$ cat src/rtl/pc_seq_pkg.sv
// Shared encodings for the PC/flag sequencer: condition codes, flag bit positions, FSM states.
// No logic here; consumed by pc_flag_sequencer and branch_cond_eval.
// Flag register layout is {N, V, Z} from MSB to LSB.
package pc_seq_pkg;

    localparam logic [2:0] COND_NE     = 3'b000;
    localparam logic [2:0] COND_EQ     = 3'b001;
    localparam logic [2:0] COND_GT     = 3'b010;
    localparam logic [2:0] COND_LT     = 3'b011;
    localparam logic [2:0] COND_GE     = 3'b100;
    localparam logic [2:0] COND_LE     = 3'b101;
    localparam logic [2:0] COND_OV     = 3'b110;
    localparam logic [2:0] COND_ALWAYS = 3'b111;

    localparam int FLAG_N = 2;
    localparam int FLAG_V = 1;
    localparam int FLAG_Z = 0;

    typedef enum logic [1:0] {
        RUN     = 2'b00,
        BR_WAIT = 2'b01,
        HALTED  = 2'b10
    } seq_state_e;

endpackage

$ cat src/rtl/pc_flag_sequencer_branch_cond_eval.sv
// Resolves a 3-bit branch condition code against the {N,V,Z} flag register.
// Latency: purely combinational.
// Backpressure: none; the caller decides when the result is used.
module branch_cond_eval
    import pc_seq_pkg::*;
(
    input  logic [2:0] cond,
    input  logic [2:0] flags,
    output logic       taken
);

    logic n_f;
    logic v_f;
    logic z_f;

    assign n_f = flags[FLAG_N];
    assign v_f = flags[FLAG_V];
    assign z_f = flags[FLAG_Z];

    always_comb begin
        taken = 1'b0;
        case (cond)
            COND_NE:     taken = ~z_f;
            COND_EQ:     taken = z_f;
            COND_GT:     taken = ~z_f & ~n_f;
            COND_LT:     taken = n_f;
            COND_GE:     taken = z_f | (~z_f & ~n_f);
            COND_LE:     taken = n_f | z_f;
            COND_OV:     taken = v_f;
            COND_ALWAYS: taken = 1'b1;
            default:     taken = 1'b0;
        endcase
    end

endmodule

$ cat src/rtl/pc_flag_sequencer.sv
// PC sequencer: next-PC selection, branch resolution against flags, flush/stall generation, halt.
// Latency: one cycle from decision to pc_out/flush; stall_req asserts the cycle after entering BR_WAIT.
// Backpressure: stall freezes all state; stall_req holds upstream while a branch waits on busy flags.
module pc_flag_sequencer
    import pc_seq_pkg::*;
#(
    parameter int               WIDTH    = 16,
    parameter int               IMM_W    = 9,
    parameter logic [WIDTH-1:0] RESET_PC = 16'h0000
) (
    input  logic             clk,
    input  logic             rst,
    input  logic             stall,
    input  logic [2:0]       flags,
    input  logic             flags_busy,
    input  logic             br_valid,
    input  logic             br_is_reg,
    input  logic [2:0]       br_cond,
    input  logic [IMM_W-1:0] br_imm,
    input  logic [WIDTH-1:0] br_npc,
    input  logic [WIDTH-1:0] br_reg,
    input  logic             halt_valid,
    output logic [WIDTH-1:0] pc_out,
    output logic             flush,
    output logic             stall_req,
    output logic             halted
);

    localparam logic [WIDTH-1:0] PC_STEP = WIDTH'(2);

    seq_state_e       state_q, state_d;
    logic [WIDTH-1:0] pc_q, pc_d;
    logic             flush_q, flush_d;
    logic             stall_req_q, stall_req_d;

    logic             br_taken;
    logic [WIDTH-1:0] imm_sext;
    logic [WIDTH-1:0] br_target;

    branch_cond_eval u_cond (
        .cond  (br_cond),
        .flags (flags),
        .taken (br_taken)
    );

    // Immediate counts halfwords; the add wraps silently at 2^WIDTH.
    assign imm_sext  = {{(WIDTH-IMM_W){br_imm[IMM_W-1]}}, br_imm};
    assign br_target = br_is_reg ? br_reg : (br_npc + (imm_sext << 1));

    always_comb begin
        state_d     = state_q;
        pc_d        = pc_q;
        flush_d     = 1'b0;
        stall_req_d = 1'b0;
        case (state_q)
            RUN: begin
                if (stall) begin
                    pc_d = pc_q;
                end else if (br_valid) begin
                    if ((br_cond != COND_ALWAYS) && flags_busy) begin
                        state_d     = BR_WAIT;
                        stall_req_d = 1'b1;
                    end else if (br_taken) begin
                        pc_d    = br_target;
                        flush_d = 1'b1;
                    end else begin
                        pc_d = pc_q + PC_STEP;
                    end
                end else if (halt_valid) begin
                    state_d = HALTED;
                end else begin
                    pc_d = pc_q + PC_STEP;
                end
            end
            BR_WAIT: begin
                if (stall || flags_busy) begin
                    stall_req_d = 1'b1;
                end else begin
                    state_d = RUN;
                    if (br_taken) begin
                        pc_d    = br_target;
                        flush_d = 1'b1;
                    end else begin
                        pc_d = pc_q + PC_STEP;
                    end
                end
            end
            HALTED: begin
                state_d = HALTED;
            end
            default: begin
                state_d = RUN;
            end
        endcase
    end

    always_ff @(posedge clk) begin
        if (rst) begin
            state_q     <= RUN;
            pc_q        <= RESET_PC;
            flush_q     <= 1'b0;
            stall_req_q <= 1'b0;
        end else begin
            state_q     <= state_d;
            pc_q        <= pc_d;
            flush_q     <= flush_d;
            stall_req_q <= stall_req_d;
        end
    end

    assign pc_out    = pc_q;
    assign flush     = flush_q;
    assign stall_req = stall_req_q;
    assign halted    = (state_q == HALTED);

endmodule

$ cat config.mk
export PLATFORM = ihp-sg13g2
export DESIGN_NAME = pc_flag_sequencer
export DESIGN_NICKNAME = d
export VERILOG_FILES = /design/src/rtl/pc_seq_pkg.sv /design/src/rtl/pc_flag_sequencer_branch_cond_eval.sv /design/src/rtl/pc_flag_sequencer.sv
export SDC_FILE = /design/constraint.sdc
export NUM_CORES = 1
export LEC_CHECK = 0
export ABC_CLOCK_PERIOD_IN_PS = 1500
export BUFFER_PORTS_ARGS = -buffer_cell sg13g2_buf_2
export CAP_MARGIN = 30
export CORE_MARGIN = 20
export CORE_UTILIZATION = 49
export DETAILED_ROUTE_END_ITERATION = 10
export PLACE_DENSITY = 0.78
export SLEW_MARGIN = 20
export SYNTH_ARGS = -nofsm -noshare
export SYNTH_HDL_FRONTEND = slang
export SYNTH_SLANG_ARGS = --single-unit
export TNS_END_PERCENT = 5
$ cat constraint.sdc
create_clock -name clk -period 1.5 [get_ports clk]
set_clock_uncertainty 0.15 [all_clocks]
set_input_delay 0.075 -clock clk [delete_from_list [all_inputs] [get_ports clk]]
set_output_delay 0.075 -clock clk [all_outputs]
set_load 0.005 [all_outputs]
==> metrics.md, run 1 <==
| Metric | Value |
|---|---|
| Status | `complete, but fails checks` |
| Failing checks | `negative setup slack` |
| Ant. Diodes | `0` |
| Max_slew headroom | `0.875` |
| Leak pwr | `~150 nW` |
| Routed WL | `around 10000 um` |
| Post-synth cell types | `33` |
| Fin Setup TNS | `-0.396 ns` |
| Drt drc | `0` |
| # setup viols final | `7` |
| Cts bufs inserted | `5` |
| Most frequent cells in the layout | `buf_2 (82), buf_1 (70), a21oi_1 (39), o21ai_1 (38), nor2_1 (31)` |
| Predominant post-synthesis flop cell | `dfrbpq_1` |
| Starting DRT DRC Count | `around 180` |
| H-tree depth | `2` |
| N_taps | `0` |
| Antenna viol nets, final | `0` |
| Share of cells above drive strength 1 | `0.200` |
| Reg-to-Reg Start | `pc_out[3]$_SDFFE_PP0P_` |
| Crit path capture | `pc_out[15]$_SDFFE_PP0P_` |
| Minimum clock period | `between 1.5 and 2 ns` |
| Port buffer count | `72` |
| Largest net degree at the start of global routing | `9` |
| CP max FO | `3` |
| Vias | `around 2800` |
| Overall routing resource usage | `0.0846` |
| Post-layout util | `0.730` |
| Clock latency on the worst-skew pair | `~0.19 ns` |
| CTS root buf | `buf_4` |
| Pins over their fanout limit | `0` |
| Die footprint | `~0.017 mm^2` |
| Starting Density | `0.530` |
| Sequential fraction of the synthesis area | `0.250` |
| Critical setup path kind | `reg2reg` |
| Required time worst endpoint | `around 1.4 ns` |
| Fin Hold WS | `~0.0044 ns` |
| Final period util | `1.06` |
| First-pass GRT wire length | `16200 um` |
| Crit path DAT | `1.52 ns` |
| Syn avg cell area | `approximately 12 um^2` |
| Pwr Density | `approximately 270 mW/mm^2` |
| Worst hold path class | `in2reg` |
| Commonest non-fill, non-tap cell in the layout | `buf_2` |
| Placed Area | `approximately 0.0051 mm^2` |
| Final hold violations | `0` |
| Synthesized cell area | `0.00391 mm^2` |
| Antenna violations before repair | `0` |
| Synth Instances | `roughly 330` |
| Layout area overhead | `37.8%` |
| Yosys warns | `1` |
| Detailed-router iteration count before antenna repair | `4` |
| CP Capture Type | `flip-flop` |
| RSZ-0062 raised after global routing | `true` |
| Flop2flop setup slack | `-0.09 ns` |
| FP Rows | `22` |
| Total routed wire length on the Metal2 layer | `about 5800 um` |
| Metal4 WL | `343 um` |
| Final Max Tran Viols | `0` |
| Core area | `0.00738 mm^2` |
| Max Fclk | `~0.63 GHz` |
| Fin worst setup slack | `-0.0916 ns` |
| I/O pin total | `73` |
| Layout Nets | `between 500 and 600` |
| DR vias/cell | `5.66` |
| CP Launch Type | `flip-flop` |
| RR Endpoint | `pc_out[15]$_SDFFE_PP0P_` |
| Number of global-route vias before repair | `2715` |
| Worst-Margin Slew | `between 0.3 and 0.4 ns` |
| Die W | `~130 um` |
| Final instance area | `between 0.005 and 0.006 mm^2` |
| #FFs+latches synth | `20` |
| Die H | `about 130 um` |
| R2R depth | `10` |
| # Max-Cap Violations | `0` |
| Metal3 wire len | `~4100 um` |
| CTS clock-pin slew for the worst setup and hold paths | `around 0.05 ns` |
| Final Power | `about 1.5 mW` |
| Filler Cells Inserted | `between 300 and 400` |
| WL/cell | `20.6 um` |
| Peak VDD IR | `about 0.0028 V` |
| CTS Buffer Depth | `2` |
| DPL Wire Length | `8510 um` |
| Total grt overflow | `0` |
| Placer Congestion | `0.516` |
| Worst Setup SP | `pc_out[3]$_SDFFE_PP0P_` |
| CTS sink cnt | `20` |
| CTS tree | `built` |
[kinds of logic after synthesis]
group	Yosys count	synth area share
compound gates	98	0.244
xor+xnor	15	0.0557
buf+inv	36	0.0603
flops	20	0.250
mux	1	0.00464
other cells	1	0.00186
simple gates	157	0.383
[where the power goes]
| part | switching [mW] | internal [mW] | total, mW |
|---|---|---|---|
| combinational | 0.225 | 0.191 | 0.416 |
| sequential | 0.0138 | 0.759 | 0.773 |
| clock | 0.132 | 0.145 | 0.277 |
[metrics by stage]
stage	cells	setup WS (ns)
global route	496	-0.193
detailed placement	477	-0.239
CTS	496	-0.0880
finish	496	-0.0916
floorplan	347	-0.0545
global placement	477	-0.185
[synthesized netlist by cell type (2+ instances only)]
cell type  instances  area share
a21oi_1           41       0.095
o21ai_1           38       0.088
nor2_1            31       0.058
nand2_1           26       0.048
dfrbpq_1          20        0.25
inv_1             20       0.028
nor3_1            17       0.039
nand4_1           14       0.039
buf_1             13       0.024
nand3_1           13       0.030
nand2b_1          10       0.023
xnor2_1           10       0.037
a21o_1             8       0.026
and3_1             7       0.023
and4_1             7       0.026
a22oi_1            6       0.017
nand3b_1           6       0.019
nor2b_1            6       0.014
and2_1             5       0.012
or2_1              5       0.012
xor2_1             5       0.019
a221oi_1           4       0.015
nor4_2             3       0.017
or3_1              3      0.0097
buf_2              2      0.0046
[how the worst min path moves through the flow]
stage | cells after the start | slack [ns] | start | to
3_3_place_gp | 2 | 0.13 | rst | pc_out[10]$_SDFFE_PP0P_
5_1_grt | 3 | 0.008 | br_npc[12] | pc_out[12]$_SDFFE_PP0P_
2_1_floorplan | 2 | 0.07 | br_npc[12] | pc_out[12]$_SDFFE_PP0P_
4_1_cts | 3 | 0.0009 | br_npc[12] | pc_out[12]$_SDFFE_PP0P_
3_5_place_dp | 2 | 0.13 | rst | pc_out[10]$_SDFFE_PP0P_
6_report | 3 | 0.004 | br_npc[12] | pc_out[12]$_SDFFE_PP0P_
[layout make-up]
class                      instances  area (um^2)  share of cell area
clock buffer                       8         94.3              0.0175
tie                               20          145              0.0269
inverter                          20          109              0.0202
timing repair buffer             157         1360               0.252
sequential                        20          983               0.182
multi-input combinational        271         2700               0.501
[timing repair]
| item | in CTS | in global routing |
|---|---|---|
| hold buffers | 7 | 0 |
| resized for setup | 2 | 6 |
| pin swaps | 7 | 4 |
| setup buffers | 4 | 0 |
| endpoints found under the hold margin | 9 | 0 |
| setup endpoints to repair | 7 | 15 |
[critical path, cell delays in order (launching register included)]
cell      delay [ns]
dfrbpq_1        0.19
and4_1          0.18
nand4_1         0.16
nor2_2          0.11
and2_1          0.12
nand4_1         0.09
buf_2           0.11
nor4_2          0.14
a21oi_1         0.10
nor2_1          0.09
nor4_2          0.05
[sequential cells by signal (all words and copies together) (netlist names)]
name       count
flush          1
pc_out        16
state_q        2
stall_req      1
[metal layers]
layer | global-route usage | share of wire
Metal5 | 0 | 0
Metal4 | 0 | 0.034
Metal3 | 0.120 | 0.40
Metal2 | 0.231 | 0.57
No activity file was read; power rests on OpenSTA's default activity.
==> run 2: changes to the inputs <==
--- a/config.mk
+++ b/config.mk
@@ -8,10 +8,12 @@
 export ABC_CLOCK_PERIOD_IN_PS = 1500
 export BUFFER_PORTS_ARGS = -buffer_cell sg13g2_buf_2
 export CAP_MARGIN = 30
+export CELL_PAD_IN_SITES_DETAIL_PLACEMENT = 2
+export CELL_PAD_IN_SITES_GLOBAL_PLACEMENT = 2
 export CORE_MARGIN = 20
-export CORE_UTILIZATION = 49
+export CORE_UTILIZATION = 28
 export DETAILED_ROUTE_END_ITERATION = 10
-export PLACE_DENSITY = 0.78
+export PLACE_DENSITY_LB_ADDON = 0.1
 export SLEW_MARGIN = 20
 export SYNTH_ARGS = -nofsm -noshare
 export SYNTH_HDL_FRONTEND = slang
==> metrics.md, run 2 (synthesis results as in run 1) <==
| Metric | Value |
|---|---|
| Starting Density | `0.293 (was 0.530)` |
| Max_slew headroom | `0.879 (was 0.875)` |
| # Max-Cap Violations | `0 (unchanged)` |
| Sequential cell fraction of total power | `0.520 (was 0.527)` |
| Die footprint | `0.0250 mm^2 (was 0.0167 mm^2)` |
| Drt drc | `0 (unchanged)` |
| Final instance area | `0.00551 mm^2 (was 0.00539 mm^2)` |
| Number of global-route vias before repair | `3054 (was 2715)` |
| Port buffer count | `72 (unchanged)` |
| Core area | `0.0133 mm^2 (was 0.00738 mm^2)` |
| Register area | `983 um^2 (unchanged)` |
| Peak VDD IR | `0.00497 V (was 0.00280 V)` |
| Antenna viol nets, final | `0 (unchanged)` |
| Crit-path max cell delay | `0.19 ns (about the same)` |
| CTS root buf | `buf_4 (unchanged)` |
| # setup viols final | `6 (was 7)` |
| Routed WL | `13400 um (was 10200 um)` |
| Status | `complete, but fails checks (unchanged)` |
| CP Capture Type | `flip-flop (unchanged)` |
| GR Util Metal3 | `0.104 (was 0.120)` |
| Vias | `2878 (was 2808)` |
| Final hold violations | `0 (unchanged)` |
| Leak pwr | `495 nW (was 151 nW)` |
| Die H | `158 um (was 129 um)` |
| Critical path, cell by cell | `and4_1, nand4_1, buf_2, nor2_2, buf_1, and4_1, and3_1, buf_2, o21ai_1, a21oi_2, nand2_2, nand3_1 (was and4_1, nand4_1, nor2_2, and2_1, nand4_1, buf_2, nor4_2, a21oi_1, nor2_1, nor4_2)` |
| Final Max Tran Viols | `0 (unchanged)` |
| Placer Congestion | `0.498 (was 0.516)` |
| H-tree depth | `2 (unchanged)` |
| First-pass GRT wire length | `20500 um (was 16200 um)` |
| Minimum clock period | `1.68 ns (was 1.59 ns)` |
| Starting DRT DRC Count | `103 (was 181)` |
| Largest register FFs | `16 (unchanged)` |
| Grt Metal4 use | `0 (unchanged)` |
| Multi-input logic area | `0.00271 mm^2 (was 0.00270 mm^2)` |
| CTS clock-pin slew for the worst setup and hold paths | `0.05 ns (about the same)` |
| I/O pin total | `73 (unchanged)` |
| DR vias/cell | `5.65 (was 5.66)` |
| N_taps | `0 (unchanged)` |
| Crit path DAT | `1.61 ns (was 1.52 ns)` |
| Pins over their fanout limit | `0 (unchanged)` |
| Filler Cells Inserted | `995 (was 380)` |
| Clk network pwr share | `0.182 (was 0.189)` |
| Failing checks | `negative setup slack (unchanged)` |
| Most frequent cells in the layout | `buf_1 (82), buf_2 (82), a21oi_1 (39), o21ai_1 (38), nor2_1 (30) (was buf_2 (82), buf_1 (70), a21oi_1 (39), o21ai_1 (38), nor2_1 (31))` |
| Layout area overhead | `40.8% (was 37.8%)` |
| CTS Buffer Depth | `2 (unchanged)` |
| P_int | `1.09 mW (was 1.10 mW)` |
| Detailed-router iteration count before antenna repair | `4 (unchanged)` |
| Most used routing layer | `Metal2 (unchanged)` |
| Worst-Margin Slew | `0.303 ns (was 0.313 ns)` |
| Pwr Density | `270 mW/mm^2 (was 272 mW/mm^2)` |
| Die W | `158 um (was 129 um)` |
| CP max FO | `3 (unchanged)` |
| Required time worst endpoint | `1.43 ns (about the same)` |
| Net Sw Power | `0.394 mW (was 0.371 mW)` |
| Fin Hold WS | `0.0120 ns (was 0.00437 ns)` |
| Worst hold path class | `in2reg (unchanged)` |
| CTS sink cnt | `20 (unchanged)` |
| Critical setup path kind | `reg2reg (unchanged)` |
| Antenna violations before repair | `0 (unchanged)` |
| RSZ-0062 raised after global routing | `true (unchanged)` |
| Total grt overflow | `0 (unchanged)` |
| Max Fclk | `0.595 GHz (was 0.628 GHz)` |
| CP delay by family, top | `simple AND/OR/NAND/NOR gates (unchanged)` |
| Combinational fraction of design power | `0.299 (was 0.284)` |
| Final period util | `1.12 (was 1.06)` |
| CP Launch Type | `flip-flop (unchanged)` |
| GR Util Metal2 | `0.200 (was 0.231)` |
| Layout Nets | `563 (was 549)` |
| Fin worst setup slack | `-0.182 ns (was -0.0916 ns)` |
| Clock latency on the worst-skew pair | `0.19 ns (about the same)` |
| Largest net degree at the start of global routing | `9 (unchanged)` |
| Sw Share | `0.265 (was 0.253)` |
| Placed Area | `0.00519 mm^2 (was 0.00513 mm^2)` |
| Ant. Diodes | `0 (unchanged)` |
| CP max-delay cell | `dfrbpq_1 (unchanged)` |
| Sum of buffers and inverters on the critical path | `3 (was 1)` |
| Cts bufs inserted | `5 (unchanged)` |
| Share of cells above drive strength 1 | `0.198 (was 0.200)` |
| CTS tree | `built (unchanged)` |
| WL/cell | `26.4 um (was 20.6 um)` |
| Overall routing resource usage | `0.0732 (was 0.0846)` |
| FP Rows | `30 (was 22)` |
| DPL Wire Length | `11300 um (was 8510 um)` |
## run 2: cell types whose count changed in the layout (fill, tap and decap cells not counted), sizes merged
cell	previous run	this run
buf	158	171
## run 2: path summary, 6_finish.rpt
check                              start                      end  slack (ns)  depth (start not counted)
setup / recovery  pc_out[4]$_SDFFE_PP0P_  pc_out[14]$_SDFFE_PP0P_       -0.18                         12
hold / removal                br_npc[12]  pc_out[12]$_SDFFE_PP0P_        0.01                          3
setup reg to reg  pc_out[4]$_SDFFE_PP0P_  pc_out[14]$_SDFFE_PP0P_       -0.18                         12
hold reg to reg   pc_out[0]$_SDFFE_PP0P_   pc_out[0]$_SDFFE_PP0P_        0.20                          2
## run 2: worst min-delay path, stage by stage
cell and delay [ns]:
buf_2 0.10, nand4_1 0.06, nand4_1 0.07
## run 2: repair_timing
item,4_1_cts,5_1_grt
hold endpoints to repair,8,0
setup endpoints to repair,8,16
pin swaps,9,11
resized for setup,1,11
setup buffers,6,3
hold buffers,7,0
## run 2: cell type report
cell class | instances | share of cell area
sequential | 20 | 0.179
inverter | 20 | 0.0198
tie | 20 | 0.0264
timing repair buffer | 171 | 0.268
multi-input combinational | 271 | 0.491
clock buffer | 7 | 0.0158
## run 2: power groups by stage
stage | logic [mW] | registers [mW] | clock network, mW
2_1_floorplan | 0.216 | 0.784 | 0
3_3_place_gp | 0.407 | 0.782 | 0
3_5_place_dp | 0.424 | 0.783 | 0
4_1_cts | 0.437 | 0.773 | 0.285
5_1_grt | 0.498 | 0.776 | 0.300
6_report | 0.444 | 0.774 | 0.270
## run 2: per-stage QoR
step / worst slack, ns / TNS [ns] / util / cells / power, mW
after floorplan: -0.0545 / -0.139 / - / 347 / 1.00
after global placement: -0.236 / -1.81 / 0.389 / 486 / 1.19
after detailed placement: -0.275 / -2.45 / 0.389 / 486 / 1.21
after CTS: -0.159 / -0.615 / 0.408 / 506 / 1.50
after global routing: -0.280 / -1.65 / 0.413 / 509 / 1.57
final: -0.182 / -0.778 / 0.413 / 509 / 1.49
## run 2: metal layers
layer,vias up,routed length (um)
Metal3,36,5310
Metal1,1531,-
Metal5,-,5
Metal2,1309,7950
Metal4,2,162
==> run 3: changes to the inputs <==
==> constraint.sdc (replaced) <==
create_clock -name clk -period 1.5 [get_ports clk]
set_clock_uncertainty 0.15 [all_clocks]
set_input_delay 0.3 -clock clk [delete_from_list [all_inputs] [get_ports clk]]
set_output_delay 0.3 -clock clk [all_outputs]
set_load 0.005 [all_outputs]
==> metrics.md, run 3 (synthesis results as in run 1) <==
| Metric | Value |
|---|---|
| Final period util | `1.21 (was 1.12)` |
| Share of cells above drive strength 1 | `0.214 (was 0.198)` |
| Die H | `158 um (unchanged)` |
| CTS root buf | `buf_4 (unchanged)` |
| Starting Density | `0.293 (unchanged)` |
| Most frequent cells in the layout | `buf_1 (106), buf_2 (79), o21ai_1 (38), a21oi_1 (37), nor2_1 (27) (was buf_1 (82), buf_2 (82), a21oi_1 (39), o21ai_1 (38), nor2_1 (30))` |
| N_taps | `0 (unchanged)` |
| Routed WL | `14100 um (was 13400 um)` |
| # Max-Cap Violations | `0 (unchanged)` |
| Most used routing layer | `Metal2 (unchanged)` |
| Fin Hold WS | `0.137 ns (was 0.0120 ns)` |
| Critical setup path kind | `in2reg (was reg2reg)` |
| WL/cell | `26.5 um (was 26.4 um)` |
| FP Rows | `30 (unchanged)` |
| Hold path depth | `2 (was 3)` |
| Largest register FFs | `16 (unchanged)` |
| Placer Congestion | `0.501 (was 0.498)` |
| CTS sink cnt | `20 (unchanged)` |
| Starting DRT DRC Count | `135 (was 103)` |
| Total grt overflow | `0 (unchanged)` |
| Crit path DAT | `1.72 ns (was 1.61 ns)` |
| GR Util Metal2 | `0.207 (was 0.200)` |
| R2R depth | `9 (was 12)` |
| Antenna viol nets, final | `0 (unchanged)` |
| Final Max Tran Viols | `0 (unchanged)` |
| WHS Endpoint | `state_q[0]$_SDFFE_PP0P_ (was pc_out[12]$_SDFFE_PP0P_)` |
| GR Util Metal3 | `0.107 (was 0.104)` |
| H-tree depth | `2 (unchanged)` |
| Worst hold path class | `in2reg (unchanged)` |
| Post-layout util | `0.439 (was 0.413)` |
| Port buffer count | `72 (unchanged)` |
| Pre-CTS setup slack | `-0.600 ns (was -0.275 ns)` |
| Layout area overhead | `49.7% (was 40.8%)` |
| Antenna violations before repair | `0 (unchanged)` |
| Drt drc | `0 (unchanged)` |
| Ant. Diodes | `0 (unchanged)` |
| Number of global-route vias before repair | `3243 (was 3054)` |
| Final hold violations | `0 (unchanged)` |
| Largest net degree at the start of global routing | `9 (unchanged)` |
| Worst-Margin Slew | `0.201 ns (was 0.303 ns)` |
| Max_slew headroom | `0.920 (was 0.879)` |
| First-pass GRT wire length | `21500 um (was 20500 um)` |
| Sequential cell fraction of total power | `0.499 (was 0.520)` |
| Pwr Density | `264 mW/mm^2 (was 270 mW/mm^2)` |
| CTS Buffer Depth | `2 (unchanged)` |
| Overall routing resource usage | `0.0756 (was 0.0732)` |
| DR vias/cell | `5.59 (was 5.65)` |
| Final Power | `1.55 mW (was 1.49 mW)` |
| P_int | `1.13 mW (was 1.09 mW)` |
| Minimum clock period | `1.81 ns (was 1.68 ns)` |
| CP Launch Type | `primary input (was flip-flop)` |
| Commonest non-fill, non-tap cell in the layout | `buf_1` |
| Vias | `2975 (was 2878)` |
| Clock latency on the worst-skew pair | `0.19 ns (about the same)` |
| CTS tree | `built (unchanged)` |
| CP max FO | `6 (was 3)` |
| RR Endpoint | `pc_out[15]$_SDFFE_PP0P_ (was pc_out[14]$_SDFFE_PP0P_)` |
| Placed Area | `0.00537 mm^2 (was 0.00519 mm^2)` |
| DPL Wire Length | `11300 um (about the same)` |
| CTS clock-pin slew for the worst setup and hold paths | `0.04 ns (was 0.05 ns)` |
| Min-delay src | `rst (was br_npc[12])` |
| Core area | `0.0133 mm^2 (unchanged)` |
| Failing checks | `negative setup slack (unchanged)` |
| Fin worst setup slack | `-0.313 ns (was -0.182 ns)` |
| Status | `complete, but fails checks (unchanged)` |
| Filler Cells Inserted | `988 (was 995)` |
| Final instance area | `0.00586 mm^2 (was 0.00551 mm^2)` |
| Cts bufs inserted | `5 (unchanged)` |
| Combinational fraction of design power | `0.337 (was 0.299)` |
| # setup viols final | `14 (was 6)` |
| Leak pwr | `477 nW (was 495 nW)` |
| Reg-to-Reg Start | `pc_out[4]$_SDFFE_PP0P_ (unchanged)` |
| Clk network pwr share | `0.164 (was 0.182)` |
| Flop2flop setup slack | `-0.21 ns (was -0.18 ns)` |
| Die footprint | `0.0250 mm^2 (unchanged)` |
| CP Capture Type | `flip-flop (unchanged)` |
| RSZ-0062 raised after global routing | `true (unchanged)` |
| Layout Nets | `588 (was 563)` |
| Peak VDD IR | `0.00364 V (was 0.00497 V)` |
| Net Sw Power | `0.418 mW (was 0.394 mW)` |
| Die W | `158 um (unchanged)` |
| Grt Metal4 use | `0 (unchanged)` |
| Pins over their fanout limit | `0 (unchanged)` |
| Max Fclk | `0.551 GHz (was 0.595 GHz)` |
| Sw Share | `0.270 (was 0.265)` |
| I/O pin total | `73 (unchanged)` |
| Detailed-router iteration count before antenna repair | `4 (unchanged)` |
| Required time worst endpoint | `1.41 ns (was 1.43 ns)` |
[run 3: worst max-delay path, cell delays in order]
cell,delay (ns)
buf_2,0.06
a21o_1,0.12
nand3_1,0.15
nand4_1,0.12
buf_1,0.09
nand4_1,0.14
a21oi_1,0.17
o21ai_1,0.12
buf_8,0.10
buf_1,0.07
a21oi_1,0.08
o21ai_1,0.09
a21oi_1,0.10
[run 3: worst max-delay path by stage]
| stage | start | endpoint | slack (ns) | cells past startpoint |
|---|---|---|---|---|
| floorplan | br_npc[1] | pc_out[12]$_SDFFE_PP0P_ | -0.24 | 9 |
| global placement | br_npc[1] | pc_out[14]$_SDFFE_PP0P_ | -0.48 | 12 |
| detailed placement | br_imm[2] | pc_out[10]$_SDFFE_PP0P_ | -0.60 | 11 |
| CTS | br_imm[2] | pc_out[15]$_SDFFE_PP0P_ | -0.26 | 12 |
| global route | br_npc[1] | pc_out[13]$_SDFFE_PP0P_ | -0.45 | 13 |
| finish | br_imm[0] | pc_out[13]$_SDFFE_PP0P_ | -0.31 | 13 |
[run 3: cell type report]
class	instances	area, um^2	share of cell area
repair buffers	196	1790	0.306
inverters	20	109	0.0186
tie cells	20	145	0.0248
flip-flops and latches	20	980	0.167
multi-input cells	271	2760	0.471
clock buffers	5	72.6	0.0124
[run 3: power by group through the flow]
stage | registers, mW | clock network, mW | logic (mW)
6_report | 0.772 | 0.254 | 0.522
3_3_place_gp | 0.781 | 0 | 0.434
5_1_grt | 0.774 | 0.279 | 0.575
2_1_floorplan | 0.783 | 0 | 0.216
4_1_cts | 0.773 | 0.259 | 0.497
3_5_place_dp | 0.782 | 0 | 0.450
[run 3: repair_timing]
| action | CTS | global route |
|---|---|---|
| endpoints found under the setup margin | 15 | 16 |
| gates resized for setup | 20 | 9 |
| cloned | 0 | 0 |
| pin swaps | 16 | 18 |
| hold buffers | 0 | 0 |
| setup buffers | 16 | 5 |
[run 3: metal layers]
metal	vias up	wire length (um)
Metal5	-	0
Metal4	0	58
Metal3	18	5600
Metal2	1383	8460
Metal1	1574	-
[run 3: per-stage QoR]
step                      TNS (ns)  std cells
final                        -3.15        532
after global routing         -4.98        532
after CTS                    -2.49        527
after detailed placement     -6.82        506
after global placement       -5.60        506
after floorplan              -1.18        347
